<file path="config.mk">
export PLATFORM = ihp-sg13g2
export DESIGN_NAME = vga_timing_gen
export DESIGN_NICKNAME = d
export VERILOG_FILES = /design/src/rtl/vga_timing_pkg.sv /design/src/rtl/vga_axis_cnt.sv /design/src/rtl/vga_timing_gen.sv
export SDC_FILE = /design/constraint.sdc
export NUM_CORES = 1
export LEC_CHECK = 0
export ABC_AREA = 0
export CAP_MARGIN = 20
export CORE_MARGIN = 20
export CORE_UTILIZATION = 41
export CTS_CLUSTER_DIAMETER = 120
export DETAILED_ROUTE_END_ITERATION = 8
export DONT_BUFFER_PORTS = 1
export GPL_ROUTABILITY_DRIVEN = 0
export PLACE_DENSITY = 0.65
export SLEW_MARGIN = 20
export SYNTH_ARGS = -nofsm -noshare
export SYNTH_HDL_FRONTEND = slang
export SYNTH_SLANG_ARGS = --single-unit
</file>
<file path="constraint.sdc">
create_clock -name pixelclk -period 2.2 [get_ports pixelclk]
set_input_delay 0.33 -clock pixelclk [delete_from_list [all_inputs] [get_ports pixelclk]]
set_output_delay 0.33 -clock pixelclk [all_outputs]
set_load 0.02 [all_outputs]
</file>
<file path="src/rtl/vga_timing_pkg.sv">
// Shared raster timing constants for the pixel-domain blocks.
// Defaults describe 640x480@60 with a 25.175 MHz pixel clock.
package vga_timing_pkg;

    localparam int COORD_W   = 12;
    localparam int MAX_TOTAL = 1 << COORD_W;

    localparam int H_ACTIVE_DEF = 640;
    localparam int H_FP_DEF     = 16;
    localparam int H_SYNC_DEF   = 96;
    localparam int H_BP_DEF     = 48;
    localparam int V_ACTIVE_DEF = 480;
    localparam int V_FP_DEF     = 10;
    localparam int V_SYNC_DEF   = 2;
    localparam int V_BP_DEF     = 33;

    localparam logic SYNC_ACTIVE_LOW  = 1'b0;
    localparam logic SYNC_ACTIVE_HIGH = 1'b1;

    typedef logic [COORD_W-1:0] coord_t;

endpackage

</file>
<file path="src/rtl/vga_axis_cnt.sv">
// One raster axis: wrapping position counter plus active/sync window flags.
// The flags are registered from the next count so they line up with count.
module vga_axis_cnt
    import vga_timing_pkg::*;
#(
    parameter int ACTIVE = H_ACTIVE_DEF,
    parameter int FP     = H_FP_DEF,
    parameter int SYNC   = H_SYNC_DEF,
    parameter int BP     = H_BP_DEF
) (
    input  logic               pixelclk,
    input  logic               reset_n,
    input  logic               advance,
    output logic [COORD_W-1:0] count,
    output logic               wrap,
    output logic               in_active,
    output logic               in_sync
);

    localparam int TOTAL      = ACTIVE + FP + SYNC + BP;
    localparam int SYNC_START = ACTIVE + FP;
    localparam int SYNC_END   = SYNC_START + SYNC;

    coord_t      count_next;
    logic [31:0] next_wide;

    assign wrap      = (count == COORD_W'(TOTAL - 1));
    assign next_wide = 32'(count_next);

    // NOTE: default assignment first so the hold case cannot infer a latch.
    always_comb begin
        count_next = count;
        if (advance) begin
            count_next = wrap ? '0 : count + COORD_W'(1);
        end
    end

    // NOTE: non-blocking assignments keep every flop sampling pre-edge values.
    always_ff @(posedge pixelclk or negedge reset_n) begin
        if (!reset_n) begin
            count     <= COORD_W'(TOTAL - 1);
            in_active <= 1'b0;
            in_sync   <= 1'b0;
        end else begin
            count     <= count_next;
            in_active <= (next_wide < 32'(ACTIVE));
            in_sync   <= (next_wide >= 32'(SYNC_START)) && (next_wide < 32'(SYNC_END));
        end
    end

endmodule

</file>
<file path="src/rtl/vga_timing_gen.sv">
// Raster timing generator: counters, display enable, syncs and start pulses.
// Every output is a flop (or a flop combined with a constant/other flop).
module vga_timing_gen
    import vga_timing_pkg::*;
#(
    parameter int   H_ACTIVE = H_ACTIVE_DEF,
    parameter int   H_FP     = H_FP_DEF,
    parameter int   H_SYNC   = H_SYNC_DEF,
    parameter int   H_BP     = H_BP_DEF,
    parameter int   V_ACTIVE = V_ACTIVE_DEF,
    parameter int   V_FP     = V_FP_DEF,
    parameter int   V_SYNC   = V_SYNC_DEF,
    parameter int   V_BP     = V_BP_DEF,
    parameter logic SYNC_POL = SYNC_ACTIVE_LOW
) (
    input  logic               pixelclk,
    input  logic               reset_n,
    input  logic               en,
    output logic [COORD_W-1:0] hcount,
    output logic [COORD_W-1:0] vcount,
    output logic               de,
    output logic               hsync,
    output logic               vsync,
    output logic               line_start,
    output logic               frame_start
);

    localparam int H_TOTAL = H_ACTIVE + H_FP + H_SYNC + H_BP;
    localparam int V_TOTAL = V_ACTIVE + V_FP + V_SYNC + V_BP;

    if (H_TOTAL > MAX_TOTAL || V_TOTAL > MAX_TOTAL) begin : g_total_check
        $error("vga_timing_gen: raster totals exceed the coordinate width");
    end

    logic   h_wrap, h_in_active, h_in_sync;
    logic   v_wrap, v_in_active, v_in_sync;
    logic   v_advance;
    coord_t v_next;

    // The line counter steps in the same edge the pixel counter wraps.
    assign v_advance = en & h_wrap;

    vga_axis_cnt #(
        .ACTIVE (H_ACTIVE),
        .FP     (H_FP),
        .SYNC   (H_SYNC),
        .BP     (H_BP)
    ) u_h_cnt (
        .pixelclk  (pixelclk),
        .reset_n   (reset_n),
        .advance   (en),
        .count     (hcount),
        .wrap      (h_wrap),
        .in_active (h_in_active),
        .in_sync   (h_in_sync)
    );

    vga_axis_cnt #(
        .ACTIVE (V_ACTIVE),
        .FP     (V_FP),
        .SYNC   (V_SYNC),
        .BP     (V_BP)
    ) u_v_cnt (
        .pixelclk  (pixelclk),
        .reset_n   (reset_n),
        .advance   (v_advance),
        .count     (vcount),
        .wrap      (v_wrap),
        .in_active (v_in_active),
        .in_sync   (v_in_sync)
    );

    always_comb begin
        v_next = vcount;
        if (v_advance) begin
            v_next = v_wrap ? '0 : vcount + COORD_W'(1);
        end
    end

    // Pulses fire only on an enabled edge that lands on hcount==0.
    always_ff @(posedge pixelclk or negedge reset_n) begin
        if (!reset_n) begin
            line_start  <= 1'b0;
            frame_start <= 1'b0;
        end else begin
            line_start  <= v_advance && (32'(v_next) < 32'(V_ACTIVE));
            frame_start <= v_advance && (v_next == '0);
        end
    end

    assign de    = h_in_active & v_in_active;
    assign hsync = h_in_sync ? SYNC_POL : ~SYNC_POL;
    assign vsync = v_in_sync ? SYNC_POL : ~SYNC_POL;

endmodule

</file>
[Yosys cells after proc, flatten, opt, wreduce, memory -nomap -nowiden]
Cells that the tools add are included.
Word-level totals
  word-level logic and storage cells: 31
  output and inout bits: 29
  register bits: 30
Operators by class
  mux-type cells: 6
  bitwise logic cells: 2
  order comparisons: 6
  $add $sub $neg: 2
  reductions and logical operators: 5
  equal/unequal tests: 2
Operators with widths (number)
  12-bit 2-to-1 mux: 4
  12-bit by 1-bit adder with 12-bit output, second input constant: 2
  12-bit by 10-bit == test with 1-bit output, second input constant: 2
  12-bit by 10-bit < comparator with 1-bit output, second input constant: 2
  12-bit by 9-bit < comparator with 1-bit output, second input constant: 2
  12-bit by 10-bit >= comparator with 1-bit output, second input constant: 1
  12-bit by 9-bit >= comparator with 1-bit output, second input constant: 1
  12-bit logical NOT: 1
  1-bit logical AND: 4
  1-bit AND: 2
  1-bit 2-to-1 mux: 2

[Logic depth before layout (Yosys ltp)]
Gate-level depths: netlist of run 1.
  word-level depth: 5
  mapped depth: 7
  gate-level depth less buffers: 6

[By module]
Synthesis of run 1 repeated with hierarchy kept, for this count alone.
Second synthesis, totals
  cells, all modules: 156
  area total of the unflattened synthesis: 2777.7 um2
By module, submodules not included
  vga_axis_cnt (u_v_cnt): sequential area each 685.8 um2, area an instance 1313.6 um2, times used 1, cells an instance 71
  vga_axis_cnt (u_h_cnt): sequential area each 685.8 um2, area an instance 1221.1 um2, times used 1, cells an instance 66
  vga_timing_gen: sequential area each 98.0 um2, area an instance 243.1 um2, times used 1, cells an instance 19

[Worst setup path after synthesis of run 1]
Ideal clock, no wire load.
  kind: input port to flip-flop
  start point: input port en
  end point: register u_h_cnt.in_sync
  stages on the path: 6
  path slack: 0.820 ns
  arrival: 1.252 ns
  path buffers: 0
  path through: nand2b_2 nor4_2 nand4_1 nor4_2 a22oi_1 nor3_2
Between the ends
  word-level cells in the longest chain between the ends: 3
  elaborated cells between the ends (all ways): 4
  those cells by class: order compare: 2; mux: 1; reduce/logical: 1
Ends and longest elaborated chain
  start, declared: line vga_timing_gen.sv:18  | input logic en,
  12-bit 2-to-1 mux (*): line vga_axis_cnt.sv:33  | if (advance) begin
  12-bit by 10-bit >= comparator with 1-bit output / 12-bit by 10-bit < comparator with 1-bit output (equally long branches): line vga_axis_cnt.sv:47  | in_sync <= (next_wide >= 32'(SYNC_START)) && (next_wide < 32'(SYNC_END));
  1-bit logical AND (*): line vga_axis_cnt.sv:47
  end signal, assigned: line vga_axis_cnt.sv:47
  end, declared: line vga_axis_cnt.sv:17  | output logic in_sync
Mark *: on every way between the ends. The rest lies on a longest branch, timed or not.

[Final worst setup path of run 1]
  start point: register u_h_cnt.count[11]
  end point: register line_start
Between the ends
  word-level cells in the longest chain between the ends: 5
Ends and longest elaborated chain
  start, declared: line vga_axis_cnt.sv:14  | output logic [COORD_W-1:0] count,
  start signal, assigned: line vga_axis_cnt.sv:41  | count <= COORD_W'(TOTAL - 1);
  start signal, assigned: line vga_axis_cnt.sv:45  | count <= count_next;
  12-bit by 10-bit == test with 1-bit output (*): line vga_axis_cnt.sv:27  | assign wrap = (count == COORD_W'(TOTAL - 1));
  1-bit AND (*): line vga_timing_gen.sv:41  | assign v_advance = en & h_wrap;
  12-bit 2-to-1 mux: line vga_timing_gen.sv:75  | if (v_advance) begin
  12-bit by 9-bit < comparator with 1-bit output: line vga_timing_gen.sv:86  | line_start <= v_advance && (32'(v_next) < 32'(V_ACTIVE));
  1-bit logical AND (*): line vga_timing_gen.sv:86
  end signal, assigned: line vga_timing_gen.sv:86
  end, declared: line vga_timing_gen.sv:24  | output logic line_start,
Marked as above.

==> results of run 1 <==
[synth_stat cells]
master	number	area [um^2]
dfrbpq_1	30	1470
inv_1	15	81.6
xnor2_1	11	160
nand2_1	10	72.6
nand3_1	9	81.6
nor2_1	7	50.8
o21ai_1	7	63.5
and2_1	6	54.4
nor3_1	6	54.4
xor2_1	5	72.6
a21o_1	4	50.8
nor4_1	4	43.5
or4_1	4	58.1
a21oi_1	3	27.2
a221oi_1	3	43.5
nand4_1	3	32.7
nor4_2	3	65.3
buf_2	2	18.1
nor3_2	2	32.7
or2_1	2	18.1
a22oi_1	1	10.8
and3_1	1	12.7
and4_1	1	14.5
nand2b_1	1	9.07
nand2b_2	1	14.5
nor2b_1	1	9.07
or3_1	1	12.7
[metal layers]
layer | up-vias | wire, um
Metal5 | - | 0
Metal4 | 0 | 79
Metal3 | 17 | 2030
Metal2 | 471 | 2360
Metal1 | 545 | -
[state kept, by name, indices dropped and copies added, names as in the netlist]
register / flops
u_h_cnt.count: 12
line_start: 1
u_h_cnt.in_active: 1
u_v_cnt.in_active: 1
frame_start: 1
u_h_cnt.in_sync: 1
u_v_cnt.count: 12
u_v_cnt.in_sync: 1
[worst paths after layout]
check | end | slack, ns | cells after the start
worst min-delay path | u_h_cnt.count[0]$_DFF_PN1_ | 0.19 | 1
worst min register to register | u_h_cnt.count[0]$_DFF_PN1_ | 0.28 | 1
worst max-delay path | line_start$_DFF_PN0_ | 0.64 | 6
max in group asynchronous | u_h_cnt.count[7]$_DFF_PN0_ | 1.96 | 0
min in group asynchronous | u_v_cnt.count[3]$_DFF_PN1_ | 0.21 | 0
worst max register to register | line_start$_DFF_PN0_ | 0.64 | 6
[power by group]
part | internal, mW | total (mW) | switching [mW]
logic | 0.0584 | 0.164 | 0.106
clock network | 0.152 | 0.281 | 0.129
registers | 0.831 | 0.905 | 0.0737
[layout make-up]
cell class,instances,area [um^2],area share (%)
clock inverters,2,10.9,0.393
inverters,15,81.6,2.95
multi-input cells,96,1070,38.4
flip-flops and latches,30,1470,53.0
repair buffers,2,14.5,0.524
clock buffers,9,131,4.71
[cells by family after synthesis]
kind of cell,share of synthesized area [%]
simple gates,24.2
buf+inv,3.79
xor+xnor,8.82
flops,55.8
compound gates,7.44
[stage by stage]
stage | util (%) | instances
2_1_floorplan | - | 143
3_3_place_gp | 43.7 | 143
3_5_place_dp | 43.7 | 143
4_1_cts | 46.0 | 154
5_1_grt | 46.0 | 154
6_report | 46.0 | 154
==> metrics.yaml, run 1 <==
status:
  outcome: "completed"
detailed_routing:
  postRouteAntennaNets: 0
  drtPass1Iterations: 4
  wl_per_cell_um: 29.0
  first_iter_violations: 77
  wl_um: 4470
  vias: 1033
  drc_errors: 0
  viasPerCell: 6.71
logic_synthesis:
  syn_inst: 143
  syn_area_um2: 2630
  yosysSeqAreaShare_pct: 55.8
  synth_nets: 146
  synth_cell_types: 27
  synth_warnings: 1
  avgSynthCellArea_um2: 18.4
  ys_seq_elements: 30
sta:
  max_slew_margin_pct: 87.9
  finalHoldViolations: 0
  fmax_mhz: 643
  finClkSkew_ns: 0.00415
  maxSlewViolCount: 0
  tightestPinTransition_ns: 0.302
  timing.setup.tns_ns: 0
  timing.final.ws_setup_ns: 0.644
  finalCritPeriodShare_pct: 70.7
  holdWs_ns: 0.191
  drv_fanout: 0
  finalCriticalPeriod_ns: 1.56
  rsz0062_at_grt: "false"
  setup_violations: 0
clocking:
  cts_root_buf: "buf_4"
  tritoncts: "built"
  cts_num_sinks: 30
  clk_latency_ns: 0.22
  numCtsBuffers: 9
  cts_hold_buf: 0
  h-tree-depth: 3
  cts.clk_slew.worst_paths_ns: 0.04
  ctsResizeCount: 0
  postCtsSetupBuffers: 0
  cts_buffer_depth: 2
layout:
  final_layout_size_suffix_gt1_share_pct: 9.74
  fin_area_um2: 2770
  final_common_cell: "dfrbpq_1"
  most-common-layout-cells: "dfrbpq_1 (30), inv_1 (17), xnor2_1 (11), nand2_1 (10)"
  diodes: 0
  fill_cells: 359
  syn_to_final_growth_pct: 5.23
  layout.nets: 157
floorplanning:
  io-pin-count: 32
  rows: 20
  core_um2: 6020
  n_tap_cell: 0
  die_area_um2: 14400
  start_util_pct: 43.7
  die_width_um: 120
  fp.dieH_um: 120
global_routing:
  grt_pass1_vias: 1030
  grt_use_total_pct: 4.58
  grt.busiest_layer: "Metal2"
  antenna_found_initial: 0
  grt.metal3_usage_pct: 7.03
  grt_first_pass_wirelength_um: 6910
  use_metal4_pct: 0
  overflow: 0
  grt_max_degree: 31
  grtUsagemetal2_pct: 11.9
placement:
  dp_hpwl_um: 3310
  place_ws_ns: 0.623
  placement.cell_area_um2: 2630
  portBuffers: 0
power:
  p_total_mw: 1.35
  vdd_drop_max_mv: 5.77
  leakage_nw: 213
  power.density_nw_per_um2: 487
min_path:
  hold_path.class: "in2reg"
  min_from: "en"
critical_path:
  slowest_delay_ns: 0.28
  critical_path.max_fanout: 7
  cpLargestDelayFamily: "simple AND/OR/NAND/NOR gates"
  crit_top_cell: "or4_1"
  critPathBufInv: 0
  reg2reg_from: "u_h_cnt.count[11]$_DFF_PN0_"
  path_cells: "or4_1 -> or4_1 -> or4_1 -> a221oi_1 -> a21oi_1 -> and2_1"
  cp.arrival_ns: 1.66
  slowest_stage: "or4_1"
  worstPathRequired_ns: 2.31
  cp-start-kind: "register"
  critPathKind: "reg2reg"
  cp-end-kind: "register"
  setup.worst_path.start: "u_h_cnt.count[11]$_DFF_PN0_"
run:
  max-cap-violations: 0
Note: power is estimated with default switching activity, not from simulation.
==> inputs of run 2 (changes only) <==
- clock period: 2.2 -> 1.55 ns (I/O delays scaled with it)
==> metrics.yaml, run 2 (synthesis gave the netlist of run 1 again) <==
clocking:
  cts.clk_slew.worst_paths_ns: 0.04  # about the same
  clk_latency_ns: 0.22  # about the same
  numCtsBuffers: 9  # unchanged
  cts_root_buf: "buf_4"
  tritoncts: "built"
  cts_num_sinks: 30  # unchanged
  cts_buffer_depth: 2  # unchanged
  cts_hold_buf: 0  # unchanged
  h-tree-depth: 3  # unchanged
critical_path:
  cp.arrival_ns: 1.56  # -0.10 ns
  critPathKind: "reg2reg"
  path_cells: "or4_1 -> or4_1 -> buf_1 -> nor3_2 -> buf_1 -> nand3_1 -> xnor2_1"
  worstPathRequired_ns: 1.65  # -0.66 ns
  rr_endpoint: "u_v_cnt.count[8]$_DFF_PN0_"
  slowest_delay_ns: 0.25  # -0.03 ns
  critical_path.max_fanout: 5  # -2
  worstRegToRegCells: 7  # +1
  reg2reg_from: "u_h_cnt.count[8]$_DFF_PN1_"
  slowest_stage: "or4_1"
  r2r_slack_ns: 0.09  # -0.55 ns
  cp-start-kind: "register"
  cp-end-kind: "register"
power:
  power.density_nw_per_um2: 669  # +37%
  leakage_nw: 205  # -3.9%
  vdd_drop_max_mv: 2.61  # -55%
sta:
  tightestPinTransition_ns: 0.250  # -0.0529 ns
  timing.final.ws_setup_ns: 0.0923  # -0.551 ns
  rsz0062_at_grt: "true"
  finalCriticalPeriod_ns: 1.46  # -0.0986 ns
  finClkSkew_ns: 0.00154  # -0.00261 ns
  finalCritPeriodShare_pct: 94.0  # +23 points
  fmax_mhz: 686  # +6.8%
  finalHoldViolations: 0  # unchanged
  drv_fanout: 0  # unchanged
  setup_violations: 0  # unchanged
  max_slew_margin_pct: 90.0  # +2.1 points
  maxSlewViolCount: 0  # unchanged
run:
  max-cap-violations: 0  # unchanged
detailed_routing:
  first_iter_violations: 53  # -31%
  postRouteAntennaNets: 0  # unchanged
  drc_errors: 0  # unchanged
  drtPass1Iterations: 4  # unchanged
  viasPerCell: 6.52  # -2.7%
  wl_per_cell_um: 28.2  # -2.9%
  wl_um: 4730  # +5.9%
  vias: 1096  # +6.1%
floorplanning:
  fp.dieH_um: 120  # unchanged
  n_tap_cell: 0  # unchanged
  start_util_pct: 43.7  # unchanged
  die_area_um2: 14400  # unchanged
  io-pin-count: 32  # unchanged
  die_width_um: 120  # unchanged
  core_um2: 6020  # unchanged
  rows: 20  # unchanged
global_routing:
  grt_first_pass_wirelength_um: 7430  # +7.5%
  grt_use_total_pct: 4.96  # +0.38 points
  grt_pass1_vias: 1107  # +7.5%
  grt_max_degree: 31  # unchanged
  overflow: 0  # unchanged
  antenna_found_initial: 0  # unchanged
placement:
  place_ws_ns: 0.0576  # -0.566 ns
  dpl.cell_count: 156  # +9.1%
  dp_hpwl_um: 3650  # +10%
  portBuffers: 0  # unchanged
layout:
  final_layout_size_suffix_gt1_share_pct: 9.52  # -0.22 points
  instances_no_fill: 168  # +9.1%
  reg.largest.list: "u_h_cnt.count x12, u_v_cnt.count x12"
  final_common_cell: "dfrbpq_1"
  fill_cells: 365  # +1.7%
  syn_to_final_growth_pct: 9.37
  most-common-layout-cells: "dfrbpq_1 (30), inv_1 (17), buf_1 (16), xnor2_1 (11), nand2_1 (10)"
  layout.nets: 171  # +8.9%
  diodes: 0  # unchanged
min_path:
  min_to: "u_h_cnt.count[0]$_DFF_PN1_"
  min_path_cells: 1  # unchanged
  hold_path.class: "in2reg"
  min_from: "en"
status:
  outcome: "completed"
==> run 2: cell count changes in the layout (fill, tap and decap cells not counted), sizes merged <==
cell / before / now
buf: 11 / 25
==> run 2: final cells by class <==
cell class / instances / area (um^2) / share of cell area, %
repair buffers: 16 / 116 / 4.03
multi-input cells: 96 / 1070 / 37.2
inverters: 15 / 81.6 / 2.83
clock inverters: 2 / 10.9 / 0.378
flip-flops and latches: 30 / 1470 / 51.0
clock buffers: 9 / 131 / 4.53
==> run 2: how the worst max path moves through the flow <==
stage	end	cells past startpoint	startpoint	slack, ns
3_3_place_gp	line_start$_DFF_PN0_	7	u_h_cnt.count[8]$_DFF_PN1_	0.08
2_1_floorplan	line_start$_DFF_PN0_	7	u_h_cnt.count[11]$_DFF_PN0_	0.18
3_5_place_dp	line_start$_DFF_PN0_	7	u_h_cnt.count[8]$_DFF_PN1_	0.06
4_1_cts	line_start$_DFF_PN0_	7	u_h_cnt.count[8]$_DFF_PN1_	0.04
5_1_grt	u_v_cnt.count[8]$_DFF_PN0_	7	u_h_cnt.count[8]$_DFF_PN1_	-0.01
6_report	u_v_cnt.count[8]$_DFF_PN0_	7	u_h_cnt.count[8]$_DFF_PN1_	0.09
==> run 2: worst max-delay path, delay by kind of cell (launching register included) <==
family        cells  cell delay, ns
simple gates      4            0.70
buf+inv           2            0.29
flops             1            0.23
xor+xnor          1            0.12
==> run 2: per-stage QoR <==
step / hold slack, ns / TNS (ns) / total power [mW] / cell area [um^2] / util [%]
after floorplan: 0.256 / 0 / 1.46 / 2630 / -
after global placement: 0.271 / 0 / 1.53 / 2730 / 45.2
after detailed placement: 0.269 / 0 / 1.55 / 2730 / 45.2
after CTS: 0.0906 / 0 / 1.94 / 2870 / 47.6
after global routing: 0.0813 / -0.0115 / 2.01 / 2880 / 47.8
final: 0.0958 / 0 / 1.93 / 2880 / 47.8
==> run 2: timing repair <==
action	4_1_cts	5_1_grt
setup buffers	0	1
setup endpoints to repair	0	1
gates resized for setup	0	1
==> run 2: power by group <==
part | switching, mW | internal (mW)
combinational | 0.195 | 0.0907
sequential | 0.0679 | 1.18
clock | 0.178 | 0.215
total | 0.441 | 1.49
==> run 2: metal layers <==
| metal | track usage [%] | up-vias | wire length [um] | part of all wire, % |
|---|---|---|---|---|
| Metal5 | 0 | - | 0 | 0 |
| Metal4 | 0 | 0 | 48 | 1.0 |
| Metal3 | 7.79 | 12 | 2180 | 46 |
| Metal2 | 12.6 | 513 | 2510 | 53 |
| Metal1 | - | 571 | - | - |
